**config.mk**
```make
export PLATFORM = asap7
export DESIGN_NAME = masked_sram_1rw_ext
export DESIGN_NICKNAME = d
export VERILOG_FILES = /design/src/rtl/sram_ext_pkg.sv /design/src/rtl/sram_rd_pipe.sv /design/src/rtl/masked_sram_1rw_ext.sv
export SDC_FILE = /design/constraint.sdc
export NUM_CORES = 2
export LEC_CHECK = 0
export ABC_CLOCK_PERIOD_IN_PS = 310
export BUFFER_PORTS_ARGS = -buffer_cell BUFx2_ASAP7_75t_R
export CAP_MARGIN = 15
export CORE_ASPECT_RATIO = 1.1
export CORE_MARGIN = 0.75
export CORE_UTILIZATION = 51
export CORNER = BC
export DETAILED_ROUTE_END_ITERATION = 16
export GPL_TIMING_DRIVEN = 1
export PLACE_DENSITY_LB_ADDON = 0.1
export SLEW_MARGIN = 20
export SYNTH_ARGS = -nofsm -noshare
export SYNTH_HDL_FRONTEND = slang
export SYNTH_SLANG_ARGS = --single-unit
```
**constraint.sdc**
```tcl
# times in ps, capacitances in fF
create_clock -name RW0_clk -period 310 [get_ports RW0_clk]
set_input_delay 15.5 -clock RW0_clk [delete_from_list [all_inputs] [get_ports RW0_clk]]
set_output_delay 15.5 -clock RW0_clk [all_outputs]
set_load 5 [all_outputs]
```
**src/rtl/sram_ext_pkg.sv**
```systemverilog
// Shared definitions for the parametrised lane-masked single-port SRAM model.
// Holds the controller state encoding, the lane-width helper and the
// parameter legality function evaluated at elaboration time by the top.
package sram_ext_pkg;

  // Controller state: zeroing sweep after reset, then normal service.
  typedef enum logic {
    ST_INIT = 1'b0,
    ST_RUN  = 1'b1
  } sram_state_e;

  // Width of one write lane.
  function automatic int unsigned lane_bits(input int unsigned data_bits,
                                            input int unsigned mask_bits);
    return (mask_bits == 0) ? 0 : data_bits / mask_bits;
  endfunction

  // True when the geometry and latency parameters describe a buildable array.
  function automatic bit params_legal(input int unsigned addr_bits,
                                      input int unsigned depth,
                                      input int unsigned data_bits,
                                      input int unsigned mask_bits,
                                      input int unsigned read_latency);
    bit ok;
    ok = 1'b1;
    if (mask_bits == 0 || data_bits == 0 || (data_bits % mask_bits) != 0) ok = 1'b0;
    if (addr_bits == 0 || addr_bits > 31) ok = 1'b0;
    else if (depth < 2 || depth > (32'd1 << addr_bits)) ok = 1'b0;
    if (read_latency < 1 || read_latency > 2) ok = 1'b0;
    return ok;
  endfunction

endpackage

```
**src/rtl/sram_rd_pipe.sv**
```systemverilog
// Read-return pipeline: LATENCY register stages of valid + data.
// Data stages load only when their incoming valid is set, so the last stage
// holds the most recent read word between pulses. Async reset clears all.
// Ports:
//   clk, rst_n        clock, asynchronous active-low reset
//   in_valid, in_data read word captured at accept
//   out_valid         one-cycle pulse LATENCY cycles after in_valid
//   out_data          returned word, held between pulses
module sram_rd_pipe #(
  parameter int unsigned DATA_BITS = 200,
  parameter int unsigned LATENCY   = 1
) (
  input  logic                 clk,
  input  logic                 rst_n,
  input  logic                 in_valid,
  input  logic [DATA_BITS-1:0] in_data,
  output logic                 out_valid,
  output logic [DATA_BITS-1:0] out_data
);

  logic                 vld_q [LATENCY];
  logic [DATA_BITS-1:0] dat_q [LATENCY];

  for (genvar g = 0; g < LATENCY; g++) begin : g_stage
    if (g == 0) begin : g_first
      // First stage takes the word read from the array at accept.
      always_ff @(posedge clk or negedge rst_n) begin
        if (!rst_n) begin
          vld_q[0] <= 1'b0;
          dat_q[0] <= '0;
        end else begin
          vld_q[0] <= in_valid;
          if (in_valid) dat_q[0] <= in_data;
        end
      end
    end else begin : g_next
      // Later stages forward only valid words, preserving held data.
      always_ff @(posedge clk or negedge rst_n) begin
        if (!rst_n) begin
          vld_q[g] <= 1'b0;
          dat_q[g] <= '0;
        end else begin
          vld_q[g] <= vld_q[g-1];
          if (vld_q[g-1]) dat_q[g] <= dat_q[g-1];
        end
      end
    end
  end

  assign out_valid = vld_q[LATENCY-1];
  assign out_data  = dat_q[LATENCY-1];

endmodule

```
**src/rtl/masked_sram_1rw_ext.sv**
```systemverilog
// Parametrised single-port lane-masked SRAM behavioural model.
// After reset an optional zeroing sweep runs before requests are accepted.
// Reads return through a fixed-latency pipeline with a valid strobe and held
// data; out-of-range reads return zero, out-of-range writes are dropped.
// Ports:
//   RW0_clk, RW0_reset_n  clock, asynchronous active-low reset
//   RW0_en, RW0_wmode     request strobe, 1 = write / 0 = read
//   RW0_addr              word address
//   RW0_wmask, RW0_wdata  per-lane write enables and write data
//   RW0_ready             array accepts requests
//   RW0_rvalid, RW0_rdata read return pulse and held read data
module masked_sram_1rw_ext
  import sram_ext_pkg::*;
#(
  parameter int unsigned ADDR_BITS    = 3,
  parameter int unsigned DEPTH        = 8,
  parameter int unsigned DATA_BITS    = 200,
  parameter int unsigned MASK_BITS    = 2,
  parameter int unsigned READ_LATENCY = 1,
  parameter int unsigned INIT_ZERO    = 1
) (
  input  logic                 RW0_clk,
  input  logic                 RW0_reset_n,
  input  logic                 RW0_en,
  input  logic                 RW0_wmode,
  input  logic [ADDR_BITS-1:0] RW0_addr,
  input  logic [MASK_BITS-1:0] RW0_wmask,
  input  logic [DATA_BITS-1:0] RW0_wdata,
  output logic                 RW0_ready,
  output logic                 RW0_rvalid,
  output logic [DATA_BITS-1:0] RW0_rdata
);

  localparam int unsigned          LANE      = lane_bits(DATA_BITS, MASK_BITS);
  localparam int unsigned          IDX_BITS  = (DEPTH > 1) ? $clog2(DEPTH) : 1;
  localparam logic [ADDR_BITS-1:0] LAST_ADDR = ADDR_BITS'(DEPTH - 1);
  localparam logic [ADDR_BITS:0]   DEPTH_W   = (ADDR_BITS + 1)'(DEPTH);
  localparam bit                   DO_INIT   = (INIT_ZERO != 0);

  if (!params_legal(ADDR_BITS, DEPTH, DATA_BITS, MASK_BITS, READ_LATENCY)) begin : g_bad_params
    $error("masked_sram_1rw_ext: illegal ADDR_BITS/DEPTH/DATA_BITS/MASK_BITS/READ_LATENCY");
  end

  sram_state_e          state_q, state_d;
  logic [ADDR_BITS-1:0] init_cnt_q, init_cnt_d;
  logic                 ready_q, ready_d;
  logic                 init_we_c;

  logic                 addr_in_range_c;
  logic [IDX_BITS-1:0]  addr_idx_c;
  logic                 wr_acc_c;
  logic                 rd_acc_c;
  logic [DATA_BITS-1:0] rd_word_c;

  logic [DATA_BITS-1:0] mem [DEPTH];

  // State, sweep counter and ready flag.
  always_ff @(posedge RW0_clk or negedge RW0_reset_n) begin
    if (!RW0_reset_n) begin
      state_q    <= DO_INIT ? ST_INIT : ST_RUN;
      init_cnt_q <= '0;
      ready_q    <= !DO_INIT;
    end else begin
      state_q    <= state_d;
      init_cnt_q <= init_cnt_d;
      ready_q    <= ready_d;
    end
  end

  // Next state: INIT writes one zero word per cycle, leaves after the last.
  always_comb begin
    state_d    = state_q;
    init_cnt_d = init_cnt_q;
    init_we_c  = 1'b0;
    ready_d    = 1'b0;
    unique case (state_q)
      ST_INIT: begin
        init_we_c = 1'b1;
        if (init_cnt_q == LAST_ADDR) begin
          state_d    = ST_RUN;
          init_cnt_d = '0;
        end else begin
          init_cnt_d = init_cnt_q + ADDR_BITS'(1);
        end
      end
      ST_RUN: begin
        state_d = ST_RUN;
      end
    endcase
    // Ready follows the state it will be in after this edge.
    ready_d = (state_d == ST_RUN);
  end

  // Request decode.
  always_comb begin
    addr_in_range_c = ({1'b0, RW0_addr} < DEPTH_W);
    addr_idx_c      = IDX_BITS'(RW0_addr);
    wr_acc_c        = RW0_en && ready_q && RW0_wmode;
    rd_acc_c        = RW0_en && ready_q && !RW0_wmode;
    rd_word_c       = '0;
    if (addr_in_range_c) rd_word_c = mem[addr_idx_c];
  end

  // Array write port: zeroing sweep or lane-masked user write.
  always_ff @(posedge RW0_clk) begin
    if (init_we_c) begin
      mem[IDX_BITS'(init_cnt_q)] <= '0;
    end else if (wr_acc_c && addr_in_range_c) begin
      for (int unsigned i = 0; i < MASK_BITS; i++) begin
        if (RW0_wmask[i]) mem[addr_idx_c][i*LANE +: LANE] <= RW0_wdata[i*LANE +: LANE];
      end
    end
  end

  sram_rd_pipe #(
    .DATA_BITS (DATA_BITS),
    .LATENCY   (READ_LATENCY)
  ) u_rd_pipe (
    .clk       (RW0_clk),
    .rst_n     (RW0_reset_n),
    .in_valid  (rd_acc_c),
    .in_data   (rd_word_c),
    .out_valid (RW0_rvalid),
    .out_data  (RW0_rdata)
  );

  assign RW0_ready = ready_q;

endmodule

```
==> PnR_summary.wiki <==
{| class="wikitable"
! Metric !! Value
|-
| Status || completed
|-
| Per-cell via count in the routed design || 7.92
|-
| Core area || 2270 um2
|-
| Final Hold Viols || 0
|-
| Initial core utilization || 0.511
|-
| Async set or reset register ratio after synthesis || 0.114
|-
| TritonCTS clock tree || built
|-
| Number of nets in the finished design || 10.6k
|-
| Max-capacitance violation count || 0
|-
| Post-Place Cell Area || 1190 um2
|-
| Count of state elements after synthesis || 1805
|-
| Global-route usage over all layers || 0.139
|-
| Floorplan die area || 2420 um2
|-
| Total Power || 23.2 mW
|-
| Final Cycle Share || 0.975
|-
| Initial detailed-routing violation count || 2194
|-
| M2 Routed Length || 10700 um
|-
| Largest net degree at the start of global routing || 154
|-
| Number of global-route vias before repair || 78.1k
|-
| Clock latency of the later-clocked register in the worst-skew pair || 83 ps
|-
| Final routed wirelength across all metal layers || 28800 um
|-
| Routed Antenna Nets || 0
|-
| Uppermost layer routed || M6
|-
| Worst-case headroom to the max-slew limit || 0.193
|-
| Synth warnings || 1
|-
| Tightest Hold Check Type || input pin to flop
|-
| Number of filler instances in the final layout || 11.9k
|-
| Vertical die dimension || 51.5 um
|-
| Port Buffers || 410
|-
| P per Cell Area || 17400 nW/um2
|-
| Post-Route Skew || 10.6 ps
|-
| TritonCTS buffer count || 91
|-
| Global-route wire length before repair || 43200 um
|-
| Total clock sinks || 1805
|-
| Share of cells above drive strength 1 || 0.357
|-
| H-tree depth || 3
|-
| Total via count in the routed design || 86.6k
|-
| Time the final worst path needs with I/O delays and setup || 302 ps
|-
| Antenna fix cells || 0
|-
| Site Rows || 185
|-
| Detailed placer's ending HPWL || 16700 um
|-
| Most instantiated flip-flop cell in the synthesis netlist || DFFHQNx1_ASAP7_75t_R
|-
| # setup viols final || 0
|-
| Ranking of synthesized cells by area || DFFHQNx1_ASAP7_75t_R (40%), NAND2x1_ASAP7_75t_R (12%), OA211x2_ASAP7_75t_R (8.1%)
|-
| Leakage power figure || 860 nW
|-
| Library cell used as clock root buffer || BUFx16f_ASAP7_75t_R
|-
| Peak ir drop on the vdd network || 0.00833 V
|-
| Chip width || 47.0 um
|-
| Area overhead of the layout relative to synthesis || 14.9%
|-
| Max incr delay on CP || 51 ps
|-
| Post-synthesis cell type with the largest combined area || DFFHQNx1_ASAP7_75t_R
|-
| Area share of the largest cell type after synthesis || 0.402
|-
| Number of primary I/O pins || 411
|-
| Clock Pin Slew Worst Setup and Hold Paths || 20 ps
|-
| Number of detailed-route iterations in the first pass || 6
|-
| CTS Buffer Depth || 3
|-
| Path type of the worst setup path || flop to flop
|-
| Global placement routability congestion || 0.551
|-
| Commonest cells in the synthesized netlist || DFFHQNx1_ASAP7_75t_R (1600), NAND2x1_ASAP7_75t_R (1549), INVx1_ASAP7_75t_R (1314), OA211x2_ASAP7_75t_R (804), BUFx2_ASAP7_75t_R (724)
|-
| Actual slew at the worst max-slew pin || 258 ps
|-
| Worst EP arrival || 372 ps
|-
| Cell-by-cell listing of the critical path || INVx2, AND3x4, AND3x2, BUFx6f, BUFx3, AO32x1, BUFx2
|-
| Count of final max-slew check failures || 0
|-
| Critical Path Start Type || flop
|-
| Dominant cell by count in the synthesized netlist || DFFHQNx1_ASAP7_75t_R
|-
| Final global-route overflow total || 0
|-
| Synthesized cell area || 1160 um2
|-
| Cell area after layout || 1330 um2
|-
| Timing-limited maximum frequency || 3310 MHz
|-
| Maximum fanout count along the critical path || 64
|-
| Post-Synthesis Mean Instance Area || 0.130 um2
|-
| Routed wire length per instance || 2.64 um
|-
| Final-layout setup total negative slack || 0 ps
|-
| Worst-path cell with the longest stage delay || AND3x4_ASAP7_75t_R
|-
| Routed wl M3 || 14800 um
|-
| Postcts setup bufs || 0
|-
| Count of distinct cell types in the synthesized netlist || 34
|-
| Detail Route M4 WL || 2790 um
|-
| Sequential fraction of the synthesis area || 0.469
|-
| Synth Instances || 8932
|-
| Critical Path End Type || flop
|-
| Data required, critical path || 380 ps
|-
| Unrepaired setup endpoints after global routing || false
|-
| Number of design rule violations left after detail routing || 0
|}
-- state kept, by name, indices dropped and copies added (netlist names) --
register	cells
RW0_ready	1
init_cnt_q	3
u_rd_pipe.out_data	200
mem	1600
u_rd_pipe.out_valid	1
-- repair_timing --
item                                    CTS  global route
resized for setup                         0             0
hold buffers                           1277             0
endpoints found under the hold margin  1809             0
-- cell type report --
type | instances | area (um2) | area share
Multi-Input combinational cell | 5024 | 501 | 0.376
Clock inverter | 17 | 1.65 | 0.00124
Clock buffer | 154 | 51.2 | 0.0384
Tap cell | 463 | 13.5 | 0.0101
Sequential cell | 1805 | 544 | 0.408
Inverter | 1316 | 57.6 | 0.0432
Tie cell | 205 | 8.97 | 0.00673
Timing Repair Buffer | 1949 | 155 | 0.116
-- cell usage in the layout (no fill, tap or decap), drive strengths merged, types with 205 or more instances in the layout --
cell | Yosys | routed
AO21 | 453 | 453
AO32 | 581 | 581
BUF | 786 | 2103
DFFASRHQN | 205 | 205
DFFHQN | 1600 | 1600
INV | 1316 | 1332
NAND2 | 1550 | 1550
NOR2 | 328 | 328
OA21 | 644 | 644
OA211 | 804 | 804
TIEHI | 1 | 205
-- worst max-delay path: cells and delay by family (launching register included) --
| family | cells | cell delay (ps) |
|---|---|---|
| AOI/OAI and AO/OA | 1 | 21 |
| and+or+nand+nor | 2 | 81 |
| DFF | 1 | 48 |
| buffers and inverters | 4 | 111 |
-- per-stage QoR --
step	util	hold slack [ps]	setup slack (ps)	cells
floorplan	-	-1.40	88.6	9136
global placement	0.522	30.1	35.1	9482
detailed placement	0.522	29.6	33.3	9482
CTS	0.586	0.0467	18.7	10900
global route	0.587	9.24	5.75	10900
finish	0.587	15.4	7.65	10900
-- cells by family (layout without fill, tap and decap cells) --
| family | after synthesis | in the layout | share of synthesized area |
|---|---|---|---|
| AOI/OAI and AO/OA | 2655 | 2655 | 0.248 |
| other | 1 | 205 | 0.0000377 |
| buffers and inverters | 2102 | 3436 | 0.0999 |
| and+or+nand+nor | 2366 | 2366 | 0.183 |
| DFF | 1805 | 1805 | 0.469 |
| xor gates and xnor gates | 3 | 3 | 0.000415 |
-- path summary, 6_finish.rpt --
check / from / end / slack (ps) / cells after the start
worst max-delay path: RW0_ready / mem[1][102] / 8 / 7
worst min-delay path: RW0_wdata[25] / mem[5][25] / 15 / 7
worst max register to register: RW0_ready / mem[1][102] / 8 / 7
worst min register to register: mem[2][2] / mem[2][2] / 36 / 1
max in group asynchronous: RW0_reset_n / u_rd_pipe.out_data[75] / 188 / 7
min in group asynchronous: RW0_reset_n / u_rd_pipe.out_data[197] / 24 / 6
-- where the power goes --
group | internal, mW | switching [mW]
clock network | 4.92 | 3.17
logic | 2.31 | 1.89
registers | 10.2 | 0.792
total | 17.4 | 5.85
-- per-layer routing --
layer,vias to the layer above,track usage
M7,-,0
M1,32800,-
M6,0,0.000897
M5,2,0.0196
M3,5205,0.304
M4,510,0.0198
M2,48100,0.327
Note: power is estimated with default switching activity, not from simulation.
